This design was run with a modified .lib file in place of the original IHP SG13G2 PDK's. Gate delays, capacitances and power were changed (see the excerpt below), so these are not the results of the original IHP SG13G2. The PDK's .lef, .gds and wire RC files are unchanged.

==> src/rtl/uart_cmd_parser.sv <==
// ASCII monitor command-line parser: turns r/w/g/q lines from the UART receiver
// into memory read/write strobes, CPU run/stop pulses and hex-dump requests.
module uart_cmd_parser #(
  parameter int ADR_W  = 16,
  parameter int DAT_W  = 32,
  parameter int RD_LAT = 1
) (
  input  logic             clk,
  input  logic             rst_n,
  input  logic [7:0]       rout,
  input  logic             rout_en,
  input  logic             flushing_wq,
  output logic [ADR_W-1:0] mem_adr,
  output logic [DAT_W-1:0] mem_wdata,
  output logic             mem_we,
  output logic             mem_re,
  input  logic [DAT_W-1:0] mem_rdata,
  output logic             rdata_snd_start,
  output logic [31:0]      rdata_snd,
  output logic             crlf_in,
  output logic             cpu_start,
  output logic             cpu_stop,
  output logic [ADR_W-1:0] start_adr,
  output logic             busy
);

  typedef enum logic [2:0] {
    S_IDLE, S_CMD, S_ARG1, S_ARG2, S_ERR, S_EXEC, S_RDWAIT, S_SNDWAIT
  } state_t;

  typedef enum logic [1:0] {OP_R, OP_W, OP_G, OP_Q} op_t;

  state_t           state, state_nxt;
  op_t              op, op_dec;
  logic [ADR_W-1:0] adr_sr;
  logic [DAT_W-1:0] dat_sr;
  logic             dig1, dig2;
  logic [2:0]       cnt;

  logic [7:0] lc;
  logic [3:0] nib;
  logic       is_hex, is_sp, is_cr, is_op, ch_vld;

  logic op_ld, adr_clr, adr_shift, dat_clr, dat_shift;
  logic crlf_nxt, issue, rd_done;

  // NOTE: every signal written in an always_comb gets a default first, so no latch is inferred.
  always_comb begin
    lc = rout;
    if (rout >= 8'h41 && rout <= 8'h5a) lc = rout | 8'h20;
    is_sp  = (rout == 8'h20);
    is_cr  = (rout == 8'h0d);
    is_hex = 1'b1;
    nib    = '0;
    if (lc >= 8'h30 && lc <= 8'h39)      nib = 4'(lc - 8'h30);
    else if (lc >= 8'h61 && lc <= 8'h66) nib = 4'(lc - 8'h57);
    else                                 is_hex = 1'b0;
    is_op  = 1'b1;
    op_dec = OP_R;
    case (lc)
      8'h72:   op_dec = OP_R;
      8'h77:   op_dec = OP_W;
      8'h67:   op_dec = OP_G;
      8'h71:   op_dec = OP_Q;
      default: is_op  = 1'b0;
    endcase
  end

  // LF is invisible to every state; busy states never look at ch_vld.
  assign ch_vld = rout_en && (rout != 8'h0a);
  assign busy   = (state == S_EXEC) || (state == S_RDWAIT) || (state == S_SNDWAIT);

  always_comb begin
    state_nxt = state;
    op_ld     = 1'b0;
    adr_clr   = 1'b0;
    adr_shift = 1'b0;
    dat_clr   = 1'b0;
    dat_shift = 1'b0;
    crlf_nxt  = 1'b0;
    issue     = 1'b0;
    rd_done   = 1'b0;
    unique case (state)
      S_IDLE: if (ch_vld) begin
        if (is_op) begin
          op_ld     = 1'b1;
          state_nxt = S_CMD;
        end else if (is_cr) begin
          crlf_nxt = 1'b1;
        end else if (!is_sp) begin
          state_nxt = S_ERR;
        end
      end
      S_CMD: if (ch_vld) begin
        if (is_sp) begin
          adr_clr   = 1'b1;
          state_nxt = S_ARG1;
        end else if (is_cr && op == OP_Q) begin
          issue     = 1'b1;
          state_nxt = S_EXEC;
        end else if (is_cr) begin
          crlf_nxt  = 1'b1;
          state_nxt = S_IDLE;
        end else begin
          state_nxt = S_ERR;
        end
      end
      S_ARG1: if (ch_vld) begin
        if (is_hex) begin
          adr_shift = 1'b1;
        end else if (is_sp) begin
          if (dig1 && op == OP_W) begin
            dat_clr   = 1'b1;
            state_nxt = S_ARG2;
          end else if (dig1) begin
            state_nxt = S_ERR;
          end
        end else if (is_cr) begin
          // A malformed line still ends at its CR, so the prompt is not lost.
          if (dig1 && (op == OP_R || op == OP_G)) begin
            issue     = 1'b1;
            state_nxt = S_EXEC;
          end else begin
            crlf_nxt  = 1'b1;
            state_nxt = S_IDLE;
          end
        end else begin
          state_nxt = S_ERR;
        end
      end
      S_ARG2: if (ch_vld) begin
        if (is_hex) begin
          dat_shift = 1'b1;
        end else if (is_cr) begin
          if (dig2) begin
            issue     = 1'b1;
            state_nxt = S_EXEC;
          end else begin
            crlf_nxt  = 1'b1;
            state_nxt = S_IDLE;
          end
        end else if (!(is_sp && !dig2)) begin
          state_nxt = S_ERR;
        end
      end
      S_ERR: if (ch_vld && is_cr) begin
        crlf_nxt  = 1'b1;
        state_nxt = S_IDLE;
      end
      S_EXEC:   state_nxt = (op == OP_R) ? S_RDWAIT : S_IDLE;
      S_RDWAIT: if (cnt == 3'd1) begin
        rd_done   = 1'b1;
        state_nxt = S_SNDWAIT;
      end
      S_SNDWAIT: if (flushing_wq) state_nxt = S_IDLE;
    endcase
  end

  // NOTE: clocked state uses non-blocking assignments so every flop sees pre-edge values.
  always_ff @(posedge clk or negedge rst_n) begin
    if (!rst_n) state <= S_IDLE;
    else        state <= state_nxt;
  end

  // Strobes are registered on the edge that enters EXEC, so they are high during the EXEC cycle.
  always_ff @(posedge clk or negedge rst_n) begin
    if (!rst_n) begin
      op              <= OP_R;
      adr_sr          <= '0;
      dat_sr          <= '0;
      dig1            <= 1'b0;
      dig2            <= 1'b0;
      cnt             <= '0;
      mem_adr         <= '0;
      mem_wdata       <= '0;
      mem_we          <= 1'b0;
      mem_re          <= 1'b0;
      rdata_snd_start <= 1'b0;
      rdata_snd       <= '0;
      crlf_in         <= 1'b0;
      cpu_start       <= 1'b0;
      cpu_stop        <= 1'b0;
      start_adr       <= '0;
    end else begin
      if (op_ld) op <= op_dec;
      if (adr_clr) begin
        adr_sr <= '0;
        dig1   <= 1'b0;
      end else if (adr_shift) begin
        adr_sr <= {adr_sr[ADR_W-5:0], nib};
        dig1   <= 1'b1;
      end
      if (dat_clr) begin
        dat_sr <= '0;
        dig2   <= 1'b0;
      end else if (dat_shift) begin
        dat_sr <= {dat_sr[DAT_W-5:0], nib};
        dig2   <= 1'b1;
      end

      mem_we          <= issue && (op == OP_W);
      mem_re          <= issue && (op == OP_R);
      cpu_start       <= issue && (op == OP_G);
      cpu_stop        <= issue && (op == OP_Q);
      crlf_in         <= crlf_nxt || (issue && (op != OP_R));
      rdata_snd_start <= rd_done;

      if (issue && (op == OP_R || op == OP_W)) mem_adr <= adr_sr;
      if (issue && op == OP_W)                 mem_wdata <= dat_sr;
      if (issue && op == OP_G)                 start_adr <= adr_sr;

      if (issue)                  cnt <= 3'(RD_LAT);
      else if (state == S_RDWAIT) cnt <= cnt - 3'd1;
      if (rd_done)                rdata_snd <= mem_rdata;
    end
  end

endmodule

==> config.mk <==
export PLATFORM = ihp-sg13g2
export DESIGN_NAME = uart_cmd_parser
export DESIGN_NICKNAME = d
export VERILOG_FILES = /design/src/rtl/uart_cmd_parser.sv
export SDC_FILE = /design/constraint.sdc
export NUM_CORES = 1
export LEC_CHECK = 0
export BUFFER_PORTS_ARGS = -buffer_cell sg13g2_buf_4
export CORE_ASPECT_RATIO = 2
export CORE_UTILIZATION = 55
export DETAILED_ROUTE_END_ITERATION = 16
export LIB_FILES = /design/modified/sg13g2_stdcell_typ_1p20V_25C.lib
export PLACE_DENSITY = 0.82
export SLEW_MARGIN = 20
export SYNTH_ARGS = -nofsm -noshare
export SYNTH_HDL_FRONTEND = slang
export SYNTH_SLANG_ARGS = --single-unit
==> constraint.sdc <==
create_clock -name clk -period 1.9 [get_ports clk]
set_clock_uncertainty 0.15 [all_clocks]
set_input_delay 0.38 -clock clk [delete_from_list [all_inputs] [get_ports clk]]
set_output_delay 0.38 -clock clk [all_outputs]
set_load 0.01 [all_outputs]
==> ihp-sg13g2_excerpts/config.mk <==
# Some lines of ihp-sg13g2/config.mk
# A value set with ?= is a default, which the design's own settings replace.
export DONT_USE_CELLS += \
sg13g2_lgcp_1 \
sg13g2_sighold \
sg13g2_slgcp_1 \
sg13g2_dfrbp_2
export CORE_MARGIN ?= 17.5
export PLACE_DENSITY ?= 0.65
export MIN_ROUTING_LAYER    ?= Metal2
export MAX_ROUTING_LAYER    ?= Metal5
==> ihp-sg13g2_excerpts/tech.lef <==
# Some lines of ihp-sg13g2/lef/sg13g2_tech.lef
LAYER Metal2
  TYPE ROUTING ;
  DIRECTION VERTICAL ;
  PITCH 0.48 ;
  WIDTH 0.20 ;
END Metal2
LAYER Metal3
  TYPE ROUTING ;
  DIRECTION HORIZONTAL ;
  PITCH 0.42 ;
  WIDTH 0.20 ;
END Metal3
LAYER Metal4
  TYPE ROUTING ;
  DIRECTION VERTICAL ;
  PITCH 0.48 ;
  WIDTH 0.20 ;
END Metal4
LAYER Metal5
  TYPE ROUTING ;
  DIRECTION HORIZONTAL ;
  PITCH 0.42 ;
  WIDTH 0.20 ;
END Metal5
# Some lines of ihp-sg13g2/lef/sg13g2_stdcell.lef
SITE CoreSite
  CLASS CORE ;
  SIZE 0.48 BY 3.78 ;
END CoreSite
==> ihp-sg13g2_excerpts/setRC.tcl <==
# Some lines of ihp-sg13g2/setRC.tcl
# Resistance in kohm and capacitance in pF, per um of wire. Final timing uses extracted values instead.
set_layer_rc -layer Metal2 -resistance 2.53519E-03 -capacitance 1.69121E-04
set_layer_rc -layer Metal3 -resistance 1.54329E-03 -capacitance 1.82832E-04
set_layer_rc -layer Metal4 -resistance 6.31424E-04 -capacitance 1.66454E-04
set_layer_rc -layer Metal5 -resistance 6.84051E-04 -capacitance 8.57431E-05
set_wire_rc -signal -resistance 2.07259E-03 -capacitance 1.73072E-04
set_wire_rc -clock -resistance 2.48603E-03 -capacitance 1.44812E-04
==> ihp-sg13g2_excerpts/modified/cells.lib <==
/* Modified .lib (not the original IHP SG13G2 values) */
/* Excerpt of the modified library that the flow read. Cells: for some kinds of gate, the type with
   the most total area after synthesis. Some cells of the worst setup path after layout are
   included. Some of that path's arcs have their delay table, with only the index points near the
   path's slews and loads. Of an arc's conditions, only those that set its delay on the path are
   kept. The other tables are samples, cut to their first index points. Other cells, attributes and
   tables are omitted. */
/* /design/modified/sg13g2_stdcell_typ_1p20V_25C.lib (modified) */
library (sg13g2_stdcell_typ_1p20V_25C) {
  delay_model : table_lookup;
  capacitive_load_unit (1,pf);
  leakage_power_unit : "1pW";
  time_unit : "1ns";
  voltage_unit : "1V";
  input_threshold_pct_fall : 50;
  input_threshold_pct_rise : 50;
  nom_voltage : 1.2;
  output_threshold_pct_fall : 50;
  output_threshold_pct_rise : 50;
  slew_lower_threshold_pct_fall : 20;
  slew_lower_threshold_pct_rise : 20;
  slew_upper_threshold_pct_fall : 80;
  slew_upper_threshold_pct_rise : 80;
  power_lut_template (POWER_7x7ds1) {
    variable_1 : input_transition_time;
    variable_2 : total_output_net_capacitance;
  }
  lu_table_template (TIMING_DELAY_7x7ds1) {
    variable_1 : input_net_transition;
    variable_2 : total_output_net_capacitance;
  }
  power_lut_template (passive_POWER_7x1ds1) {
    variable_1 : input_transition_time;
  }
  cell (sg13g2_a21oi_1) {
    area : 9.072;
    cell_leakage_power : 143.096;
    pin (Y) {
      direction : "output";
      function : "!((A1*A2)+B1)";
      timing () {
        related_pin : "A1";
        timing_sense : negative_unate;
        timing_type : combinational;
        cell_rise (TIMING_DELAY_7x7ds1) {
          index_1 ("0.0186, 0.0966");
          index_2 ("0.001, 0.0234, 0.039");
          values ( \
            "0.0422192, 0.160833, 0.241862", \
            "0.065383, 0.190046, 0.271457" \
          );
        }
      }
    }
    pin (A1) {
      direction : "input";
      capacitance : 0.0029235;
    }
    pin (A2) {
      direction : "input";
      capacitance : 0.00295801;
    }
    pin (B1) {
      direction : "input";
      capacitance : 0.00279194;
    }
  }
  cell (sg13g2_and4_1) {
    area : 14.5152;
    cell_leakage_power : 109.374;
    pin (X) {
      direction : "output";
      function : "(A*B*C*D)";
      timing () {
        related_pin : "A";
        timing_sense : positive_unate;
        timing_type : combinational;
        cell_rise (TIMING_DELAY_7x7ds1) {
          index_1 ("0.0186, 0.0966, 0.174");
          index_2 ("0.001, 0.0234");
          values ( \
            "0.102405, 0.176985", \
            "0.129474, 0.204672", \
            "0.151583, 0.227605" \
          );
        }
      }
    }
    pin (A) {
      direction : "input";
      capacitance : 0.00161144;
    }
    pin (B) {
      direction : "input";
      capacitance : 0.00169714;
    }
    pin (C) {
      direction : "input";
      capacitance : 0.00169401;
    }
    pin (D) {
      direction : "input";
      capacitance : 0.00169942;
    }
  }
  cell (sg13g2_buf_2) {
    area : 9.072;
    cell_leakage_power : 225.116;
    pin (X) {
      direction : "output";
      function : "A";
      timing () {
        related_pin : "A";
        timing_sense : positive_unate;
        timing_type : combinational;
        cell_rise (TIMING_DELAY_7x7ds1) {
          index_1 ("0.0186, 0.0966");
          index_2 ("0.001, 0.0468, 0.078");
          values ( \
            "0.045976, 0.103486, 0.139373", \
            "0.0766769, 0.135073, 0.170921" \
          );
        }
      }
    }
    pin (A) {
      direction : "input";
      capacitance : 0.00225256;
    }
  }
  cell (sg13g2_dfrbpq_1) {
    area : 48.9888;
    cell_leakage_power : 357.361;
    pin (Q) {
      direction : "output";
      function : "IQ";
      timing () {
        related_pin : "CLK";
        timing_sense : non_unate;
        timing_type : rising_edge;
        cell_rise (TIMING_DELAY_7x7ds1) {
          index_1 ("0.0186, 0.0966, 0.174");
          index_2 ("0.001, 0.0234, 0.039");
          values ( \
            "0.112545, 0.15952, 0.190708", \
            "0.139596, 0.186985, 0.218256", \
            "0.158077, 0.20538, 0.236643" \
          );
        }
      }
    }
    pin (CLK) {
      direction : "input";
      capacitance : 0.00204956;
      internal_power () {
        rise_power (passive_POWER_7x1ds1) {
          index_1 ("0.0186, 0.0966, 0.174");
          values ( \
            "0.00673855, 0.0065029, 0.00651901" \
          );
        }
      }
    }
    pin (D) {
      direction : "input";
      capacitance : 0.00105052;
    }
    pin (RESET_B) {
      direction : "input";
      capacitance : 0.00376413;
    }
    ff (IQ,IQN) {
      clear : "RESET_B'";
      clocked_on : "CLK";
      next_state : "D";
    }
  }
  cell (sg13g2_inv_1) {
    area : 5.4432;
    cell_leakage_power : 68.6735;
    pin (Y) {
      direction : "output";
      function : "!(A)";
      timing () {
        related_pin : "A";
        timing_sense : negative_unate;
        timing_type : combinational;
        cell_fall (TIMING_DELAY_7x7ds1) {
          index_1 ("0.0186, 0.0966, 0.174");
          index_2 ("0.001, 0.0234, 0.039, 0.0648");
          values ( \
            "0.0171001, 0.0620475, 0.0916829, 0.140632", \
            "0.0341284, 0.101351, 0.133715, 0.183748", \
            "0.0433498, 0.13063, 0.168708, 0.223478" \
          );
        }
      }
    }
    pin (A) {
      direction : "input";
      capacitance : 0.00203589;
    }
  }
  cell (sg13g2_mux2_1) {
    area : 18.144;
    cell_leakage_power : 167.511;
    pin (X) {
      direction : "output";
      function : "(!S*A0)+(S*A1)";
      timing () {
        related_pin : "S";
        timing_sense : negative_unate;
        timing_type : combinational;
        when : "(A0 * !A1)";
        cell_fall (TIMING_DELAY_7x7ds1) {
          index_1 ("0.0186, 0.0966, 0.174");
          index_2 ("0.001, 0.0234");
          values ( \
            "0.151082, 0.223106", \
            "0.187471, 0.259417", \
            "0.21066, 0.282477" \
          );
        }
      }
      internal_power () {
        related_pin : "S";
        rise_power (POWER_7x7ds1) {
          index_1 ("0.0186, 0.0966");
          index_2 ("0.001, 0.0234");
          values ( \
            "0.00744295, 0.00775504", \
            "0.00736805, 0.00766432" \
          );
        }
      }
    }
    pin (A0) {
      direction : "input";
      capacitance : 0.00250249;
    }
    pin (A1) {
      direction : "input";
      capacitance : 0.00259615;
    }
    pin (S) {
      direction : "input";
      capacitance : 0.00454528;
    }
  }
  cell (sg13g2_nand2_1) {
    area : 7.2576;
    cell_leakage_power : 77.9958;
    pin (Y) {
      direction : "output";
      function : "!(A*B)";
      timing () {
        related_pin : "B";
        timing_sense : negative_unate;
        timing_type : combinational;
        cell_fall (TIMING_DELAY_7x7ds1) {
          index_1 ("0.0186, 0.0966");
          index_2 ("0.001, 0.0234, 0.039");
          values ( \
            "0.0210365, 0.076905, 0.115115", \
            "0.0358166, 0.099036, 0.137717" \
          );
        }
      }
    }
    pin (A) {
      direction : "input";
      capacitance : 0.00291479;
    }
    pin (B) {
      direction : "input";
      capacitance : 0.0030079;
    }
  }
  cell (sg13g2_nor2_1) {
    area : 7.2576;
    cell_leakage_power : 110.288;
    pin (Y) {
      direction : "output";
      function : "!(A+B)";
    }
    pin (A) {
      direction : "input";
      capacitance : 0.00261498;
    }
    pin (B) {
      direction : "input";
      capacitance : 0.00251039;
    }
  }
  cell (sg13g2_nor2b_1) {
    area : 9.072;
    pin (Y) {
      direction : "output";
      function : "!(A+!B_N)";
      timing () {
        related_pin : "A";
        timing_sense : negative_unate;
        timing_type : combinational;
        cell_rise (TIMING_DELAY_7x7ds1) {
          index_1 ("0.0186, 0.0966, 0.174");
          index_2 ("0.039, 0.0648");
          values ( \
            "0.188527, 0.296824", \
            "0.214359, 0.323067", \
            "0.239812, 0.348213" \
          );
        }
      }
    }
    pin (A) {
      direction : "input";
      capacitance : 0.00251419;
    }
    pin (B_N) {
      direction : "input";
      capacitance : 0.0019487;
    }
  }
  cell (sg13g2_o21ai_1) {
    area : 9.072;
    cell_leakage_power : 170.964;
    pin (Y) {
      direction : "output";
      function : "!((A1+A2)*B1)";
      timing () {
        related_pin : "A1";
        timing_sense : negative_unate;
        timing_type : combinational;
        cell_rise (TIMING_DELAY_7x7ds1) {
          index_1 ("0.0186, 0.0966");
          index_2 ("0.001, 0.0234");
          values ( \
            "0.0695152, 0.232572", \
            "0.0991622, 0.266273" \
          );
        }
      }
      internal_power () {
        related_pin : "B1";
        rise_power (POWER_7x7ds1) {
          index_1 ("0.0186, 0.0966, 0.174");
          index_2 ("0.001, 0.0234");
          values ( \
            "0.00117378, 0.00152972", \
            "0.00106748, 0.00136613", \
            "0.00117025, 0.00126587" \
          );
        }
      }
    }
    pin (A1) {
      direction : "input";
      capacitance : 0.00340527;
    }
    pin (A2) {
      direction : "input";
      capacitance : 0.00337401;
    }
    pin (B1) {
      direction : "input";
      capacitance : 0.00324173;
    }
  }
  cell (sg13g2_or3_1) {
    area : 12.7008;
    cell_leakage_power : 104.854;
    pin (X) {
      direction : "output";
      function : "(A+B+C)";
      timing () {
        related_pin : "A";
        timing_sense : positive_unate;
        timing_type : combinational;
        cell_rise (TIMING_DELAY_7x7ds1) {
          index_1 ("0.0186, 0.0966, 0.174");
          index_2 ("0.001, 0.0234");
          values ( \
            "0.0593919, 0.121621", \
            "0.0970066, 0.159599", \
            "0.12258, 0.186177" \
          );
        }
      }
    }
    pin (A) {
      direction : "input";
      capacitance : 0.00243858;
    }
    pin (B) {
      direction : "input";
      capacitance : 0.00237597;
    }
    pin (C) {
      direction : "input";
      capacitance : 0.0022589;
    }
  }
  cell (sg13g2_xnor2_1) {
    area : 14.5152;
    cell_leakage_power : 138.285;
    pin (Y) {
      direction : "output";
      function : "!(A^B)";
      timing () {
        related_pin : "A";
        timing_sense : non_unate;
        timing_type : combinational;
        cell_rise (TIMING_DELAY_7x7ds1) {
          index_1 ("0.0186, 0.0966, 0.174");
          index_2 ("0.001, 0.0234");
          values ( \
            "0.0478686, 0.164045", \
            "0.0721053, 0.192353", \
            "0.0871615, 0.216803" \
          );
        }
      }
    }
    pin (A) {
      direction : "input";
      capacitance : 0.00432878;
    }
    pin (B) {
      direction : "input";
      capacitance : 0.003918;
    }
  }
}
Results with the modified .lib:
* Yosys cells after proc, flatten, opt, wreduce, memory -nomap -nowiden *
Index checks and enable logic that the tools add are counted.

word-level totals
  logic and storage cells = 175
  latch bits = 0
  bits in writable memories = 0
  register bits after elaboration = 160
  input bits = 44
  bits in read-only memories = 0
  memories = 0

cells by class
  muxes and demuxes = 89
  shift-type cells = 0
  equal/unequal tests = 31
  multiply operators = 0
  reduce and logical (&&, ||, !) cells = 29
  div/mod/pow operators = 0
  bitwise logic cells = 0
  add/sub/neg operators = 3
  order comparisons = 6

operators by type and width
  kind                  number
  $mux W3               26
  $mux W32              2
  $mux W1               52
  $eq A8 B7 Y1 const B  4
  $mux W16              2
  $pmux W3 S8           1
  $ne A2 B2 Y1 const B  9
  $ge A8 B7 Y1 const B  2
  $le A8 B7 Y1 const B  2
  $logic_and A1 B1 Y1   15
  $reduce_and A13 Y1    1
  $eq A3 B3 Y1 const B  4
  $ne A3 B3 Y1 const B  3
  $eq A8 B4 Y1 const B  1
  $eq A8 B6 Y1 const B  1
  $ge A8 B6 Y1 const B  1
  $le A8 B6 Y1 const B  1
  $mux W4               2
  $ne A8 B4 Y1 const B  1
  $reduce_bool A2 Y1    4
  $eq A3 B1 Y1 const B  2
  $eq A3 B2 Y1 const B  2
  $mux W6               1
  $pmux W2 S3           1
  other kinds (13)      18

* Logic depth before layout (Yosys ltp) *
  depth in word-level cells = 12
  gate-level depth with buffers = 10

* Worst setup path before layout *
OpenSTA, ideal clock, no wires.

  path kind = input port to flip-flop
  start point = input port rout[2]
  end point = register state[1]
  library setup time = 88 ps
  setup slack = 424 ps
  stages = 6
  arrival time = 1237 ps
  cell sequence = buf_4 or2_1 mux2_1 a21o_1 a221oi_1 mux2_1

on the way
  word-level cells in the longest chain between the ends = 9
  elaborated cells between the ends (all ways) = 50
  those cells by class = order compare: 6; eq/ne: 18; mux: 17; reduce/logical: 9

RTL lines
  item                                                                       RTL line  source
  start: declaration                                                         10        input logic [7:0] rout,
  $ge A8 B7 Y1 / $le A8 B7 Y1 (equally long branches)                        50        if (rout >= 8'h41 && rout <= 8'h5a) lc = rout | 8'h20;
  $logic_and A1 B1 Y1                                                        50
  $mux W6                                                                    50
  $ge A8 B7 Y1, or another cell as far along                                 56        else if (lc >= 8'h61 && lc <= 8'h66) nib = 4'(lc - 8'h57);
  $logic_and A1 B1 Y1 / $reduce_or A4 Y1 (equally long branches)             --
  $mux W1 (on tied branches)                                                 56, 60
  $mux W1 / $mux W3 (equally long branches)                                  55, 85
  $ne A2 B2 Y1 (no source line) / $mux W3 (equally long branches)            --
  $reduce_and A13 Y1 (no source line) / $pmux W3 S8 (equally long branches)  --
  end signal: assignment                                                     162       else state <= state_nxt;
  end: declaration                                                           33        state_t state, state_nxt;

Several ways; a longest one is shown, not always the timed one. The select of a mux whose other input is x is not followed.
A chain may end at the register's enable or synchronous reset.

* Final worst setup path *
  start point = register state[2]
  end point = register rdata_snd[29]

on the way
  word-level cells in the longest chain between the ends = 2

RTL lines
  item                    RTL line  source
  $eq A3 B3 Y1            83        unique case (state)
  $mux W1                 83
  end signal: assignment  214       if (rd_done) rdata_snd <= mem_rdata;
  end: declaration        19        output logic [31:0] rdata_snd,

No other way between the ends.

* Cells and area after synthesis, for the excerpt's cell types *
instances and area
  cell type                      number  area of all instances (µm²)
  dfrbpq_1                       160     7838.2
  mux2_1                         112     2032.1
  o21ai_1                        48      435.5
  nand2_1                        54      391.9
  inv_1                          42      228.6
  nor2_1                         21      152.4
  a21oi_1                        16      145.2
  buf_2                          15      136.1
  nor2b_1                        13      117.9
  and4_1                         4       58.1
  or3_1                          4       50.8
  xnor2_1                        2       29.0
  types not in the excerpt (22)  83      1008.6
  total                          574     12624.4

* Worst setup path after layout, arc by arc *
With extracted wires. A load is pins plus wire; the timer also models wire resistance, so a delay can differ from the table's value at that load.

launch
  path kind = flip-flop to flip-flop
  clock arrival at the launching flip-flop = 0.2687 ns

arcs
  cell type  timing arc  edge in and out  wire delay to the input (ns)  input slew (ns)  load capacitance (pF)  cell delay (ns)  output arrival (ns)
  dfrbpq_1   CLK -> Q    rise -> rise     0.0000                        0.0194           0.0323                 0.1770           0.4457
  inv_1      A -> Y      rise -> fall     0.0007                        0.0984           0.0272                 0.1098           0.5563
  nor2_1     B -> Y      fall -> rise     0.0002                        0.0846           0.0124                 0.0928           0.6492
  nand2_1    B -> Y      rise -> fall     0.0001                        0.0902           0.0174                 0.0803           0.7296
  nor2b_1    A -> Y      fall -> rise     0.0002                        0.0716           0.0478                 0.2415           0.9713
  buf_1      A -> X      rise -> rise     0.0028                        0.2930           0.0260                 0.1661           1.1402
  buf_2      A -> X      rise -> rise     0.0001                        0.0933           0.0556                 0.1432           1.2834
  mux2_1     S -> X      rise -> fall     0.0003                        0.0983           0.0148                 0.2321           1.5158

at the end point
  arrival time = 1.5161 ns
  required time = 1.9263 ns
  setup slack = 0.4102 ns

Results with the modified .lib:
==> out/qor.csv <==
metric,value,unit
status,"finished, violations left",
failing checks,max-fanout violations,
Final Max Tran Viols,0,
syn nets,618,
fin nets,847,
net switching power,1.27,mW
Die Ht,249,um
worst flop-to-flop path endpoint,rdata_snd[29],
hpwl dp,18800,um
final setup fails,0,
Die X,142,um
Crit Path Max Fanout,8,
sequential share of power,48.1,%
sw frac,21.0,%
WL/cell,31.3,um
RSZ-0062 raised after global routing,false,
Leakage,425,nW
total length of routed Metal4 wires,805,um
clock latency on the worst-skew pair,270,ps
Worst Setup End Kind,register,
Final ANT Viol Nets,0,
sequential-to-total area share from yosys stat,62.1,%
max_cap viols,0,
"commonest non-fill, non-tap cells in the layout","dfrbpq_1 (160), buf_4 (146), mux2_1 (112)",
core footprint,22600,um2
WS Path Type,reg -> reg,
Setup TNS Final,0,ps
worst hold margin,61.9,ps
starting density of the core,56.0,%
setup bufs post-CTS,0,
Clock Path Buffers,3,
Yosys Warn Count,1,
area of the mapped netlist,12600,um2
Via Count,5013,
largest net degree at the start of global routing,17,
drt via density,6.26,
Final Hold Vio Count,0,
CTS buffer count,49,
Comb power frac,6.7,%
Worst R2R Start,state[2],
"Cell Chain, Critical Path",inv_1 > nor2_1 > nand2_1 > nor2b_1 > buf_1 > buf_2 > mux2_1,
DRT Wirelength,25100,um
Worst slew margin,88.3,%
RD Place Congestion,0.532,
number of DRC markers in iteration 0,358,
R2R Setup Slk,410,ps
number of global-route vias before repair,5245,
worst r2r path cells,7,
#FFs+latches synth,160,
Total Power,6.04,mW
Placement Rows,56,
CP Launch Type,register,
fin crit period,1490,ps
Post-Layout Cell Count,801,
"commonest non-fill, non-tap cell in the layout",dfrbpq_1,
CP max-delay cell,nor2b_1,
Resized Gates After CTS,0,
worst hold stages,2,
initial antenna violation count,0,
All-Layer GR Usage,9.85,%
CTS sink cnt,160,
hold endpoint,dat_sr[25],
CTS Hold Bufs,0,
Placed Cells,752,
gr ovfl total,0,
Hold Path Class,reg -> reg,
Slew @ Worst Pin,293,ps
n_diodes,0,
mean post-synth cell area,22.0,um2
Metal3 WL,10400,um
Pint,4.77,mW
global-route wire length before repair,38800,um
Boundary Pins,147,
VDD IR max,8.53,mV
tapcell count,0,
drt first pass iters,4,
HP Start,dat_sr[21],
layout cell share with drive strength beyond 1,25.2,%
max-fanout violation count,1,
H-Tree Depth,5,
Netlist cell types,34,
pwr dens,371,nW/um2
Synth-to-Final Area Change,28.7,%
DRC,0,
PortBufs,146,
clock root buffer,buf_8,
slowest cell delay on critical path,240,ps
TritonCTS clock tree,built,
wl on Metal2,13900,um
"Req. time, crit path",1930,ps
clk slew on worst S/H paths,20,ps
part of the cycle the worst path needs,78.4,%
# fillers,915,
CP Data Arrival Time,1520,ps
clock power share,45.3,%
Critical Path Start,state[2],
die area,35400,um2
FMAX,671,MHz
Post-Synthesis Cells,574,
## stage by stage
step                instance area, um2  setup WS [ps]  util (%)
floorplan                        12600            424         -
global placement                 14700            234      65.4
detailed placement               14700            177      65.4
CTS                              16300            419      72.1
global route                     16300            308      72.1
finish                           16300            410      72.1
## flip-flops by register name, indices dropped and copies added, names as in the netlist
name and cells:
dat_sr 32, mem_wdata 32, rdata_snd 32, adr_sr 16, mem_adr 16, start_adr 16, cnt 3, state 3
op 2, cpu_start 1, cpu_stop 1, crlf_in 1, dig1 1, dig2 1, mem_re 1, mem_we 1
rdata_snd_start 1
## routing by layer
layer,share of wire [%],global-route usage (%),vias up
Metal2,55,26.8,2329
Metal3,42,13.9,156
Metal1,-,-,2528
Metal5,0,0,-
Metal4,3.2,0.0384,0
## worst max path at each step
| stage | end | slack [ps] |
|---|---|---|
| floorplan | state[1] | 420 |
| global placement | state[2] | 230 |
| detailed placement | dat_sr[29] | 180 |
| CTS | rdata_snd[29] | 420 |
| global route | rdata_snd[23] | 310 |
| finish | rdata_snd[29] | 410 |
## cell families after synthesis
family,after synthesis,synth area share [%]
AOI/OAI and AO/OA,74,5.53
xor gates and xnor gates,3,0.345
buffers and inverters,82,5.95
DFF,160,62.1
muxes,112,16.1
and+or+nand+nor,143,9.99
## cell usage after synthesis, drive strengths merged
cell	count	area share (%)
nor2b	14	1.0
buf	39	4.1
and4	4	0.46
dfrbpq	160	62
xor2	1	0.11
and2	4	0.29
or3	4	0.40
nand2	55	3.2
mux2	112	16
a22oi	6	0.52
nand3b	3	0.30
nor4	4	0.52
xnor2	2	0.23
o21ai	48	3.4
a21o	3	0.30
nor3	6	0.43
a221oi	1	0.11
or2	4	0.29
nor2	21	1.2
a21oi	16	1.1
nand3	6	0.43
inv	43	1.9
nand4	3	0.26
and3	2	0.20
nand2b	13	0.98
## final cells by class
cell class / count / area (um2) / share of cell area (%)
Clock buffer: 49 / 1500 / 9.25
Timing Repair Buffer: 217 / 2640 / 16.2
Inverter: 43 / 240 / 1.47
Multi-Input combinational cell: 332 / 4040 / 24.8
Sequential cell: 160 / 7840 / 48.2
## worst max-delay path: cells and delay by family, from the launching register on
family,cells,cell delay (ps)
flops,1,180
simple gates,3,410
buf+inv,3,420
mux,1,230
## power by group through the flow
stage | registers [mW] | logic, mW | clock network, mW
3_5_place_dp | 2.92 | 0.395 | 0
3_3_place_gp | 2.91 | 0.380 | 0
5_1_grt | 2.91 | 0.453 | 2.91
4_1_cts | 2.90 | 0.400 | 2.75
2_1_floorplan | 2.87 | 0.255 | 0
6_report | 2.90 | 0.403 | 2.73
Power figures use the tool's default switching activity.
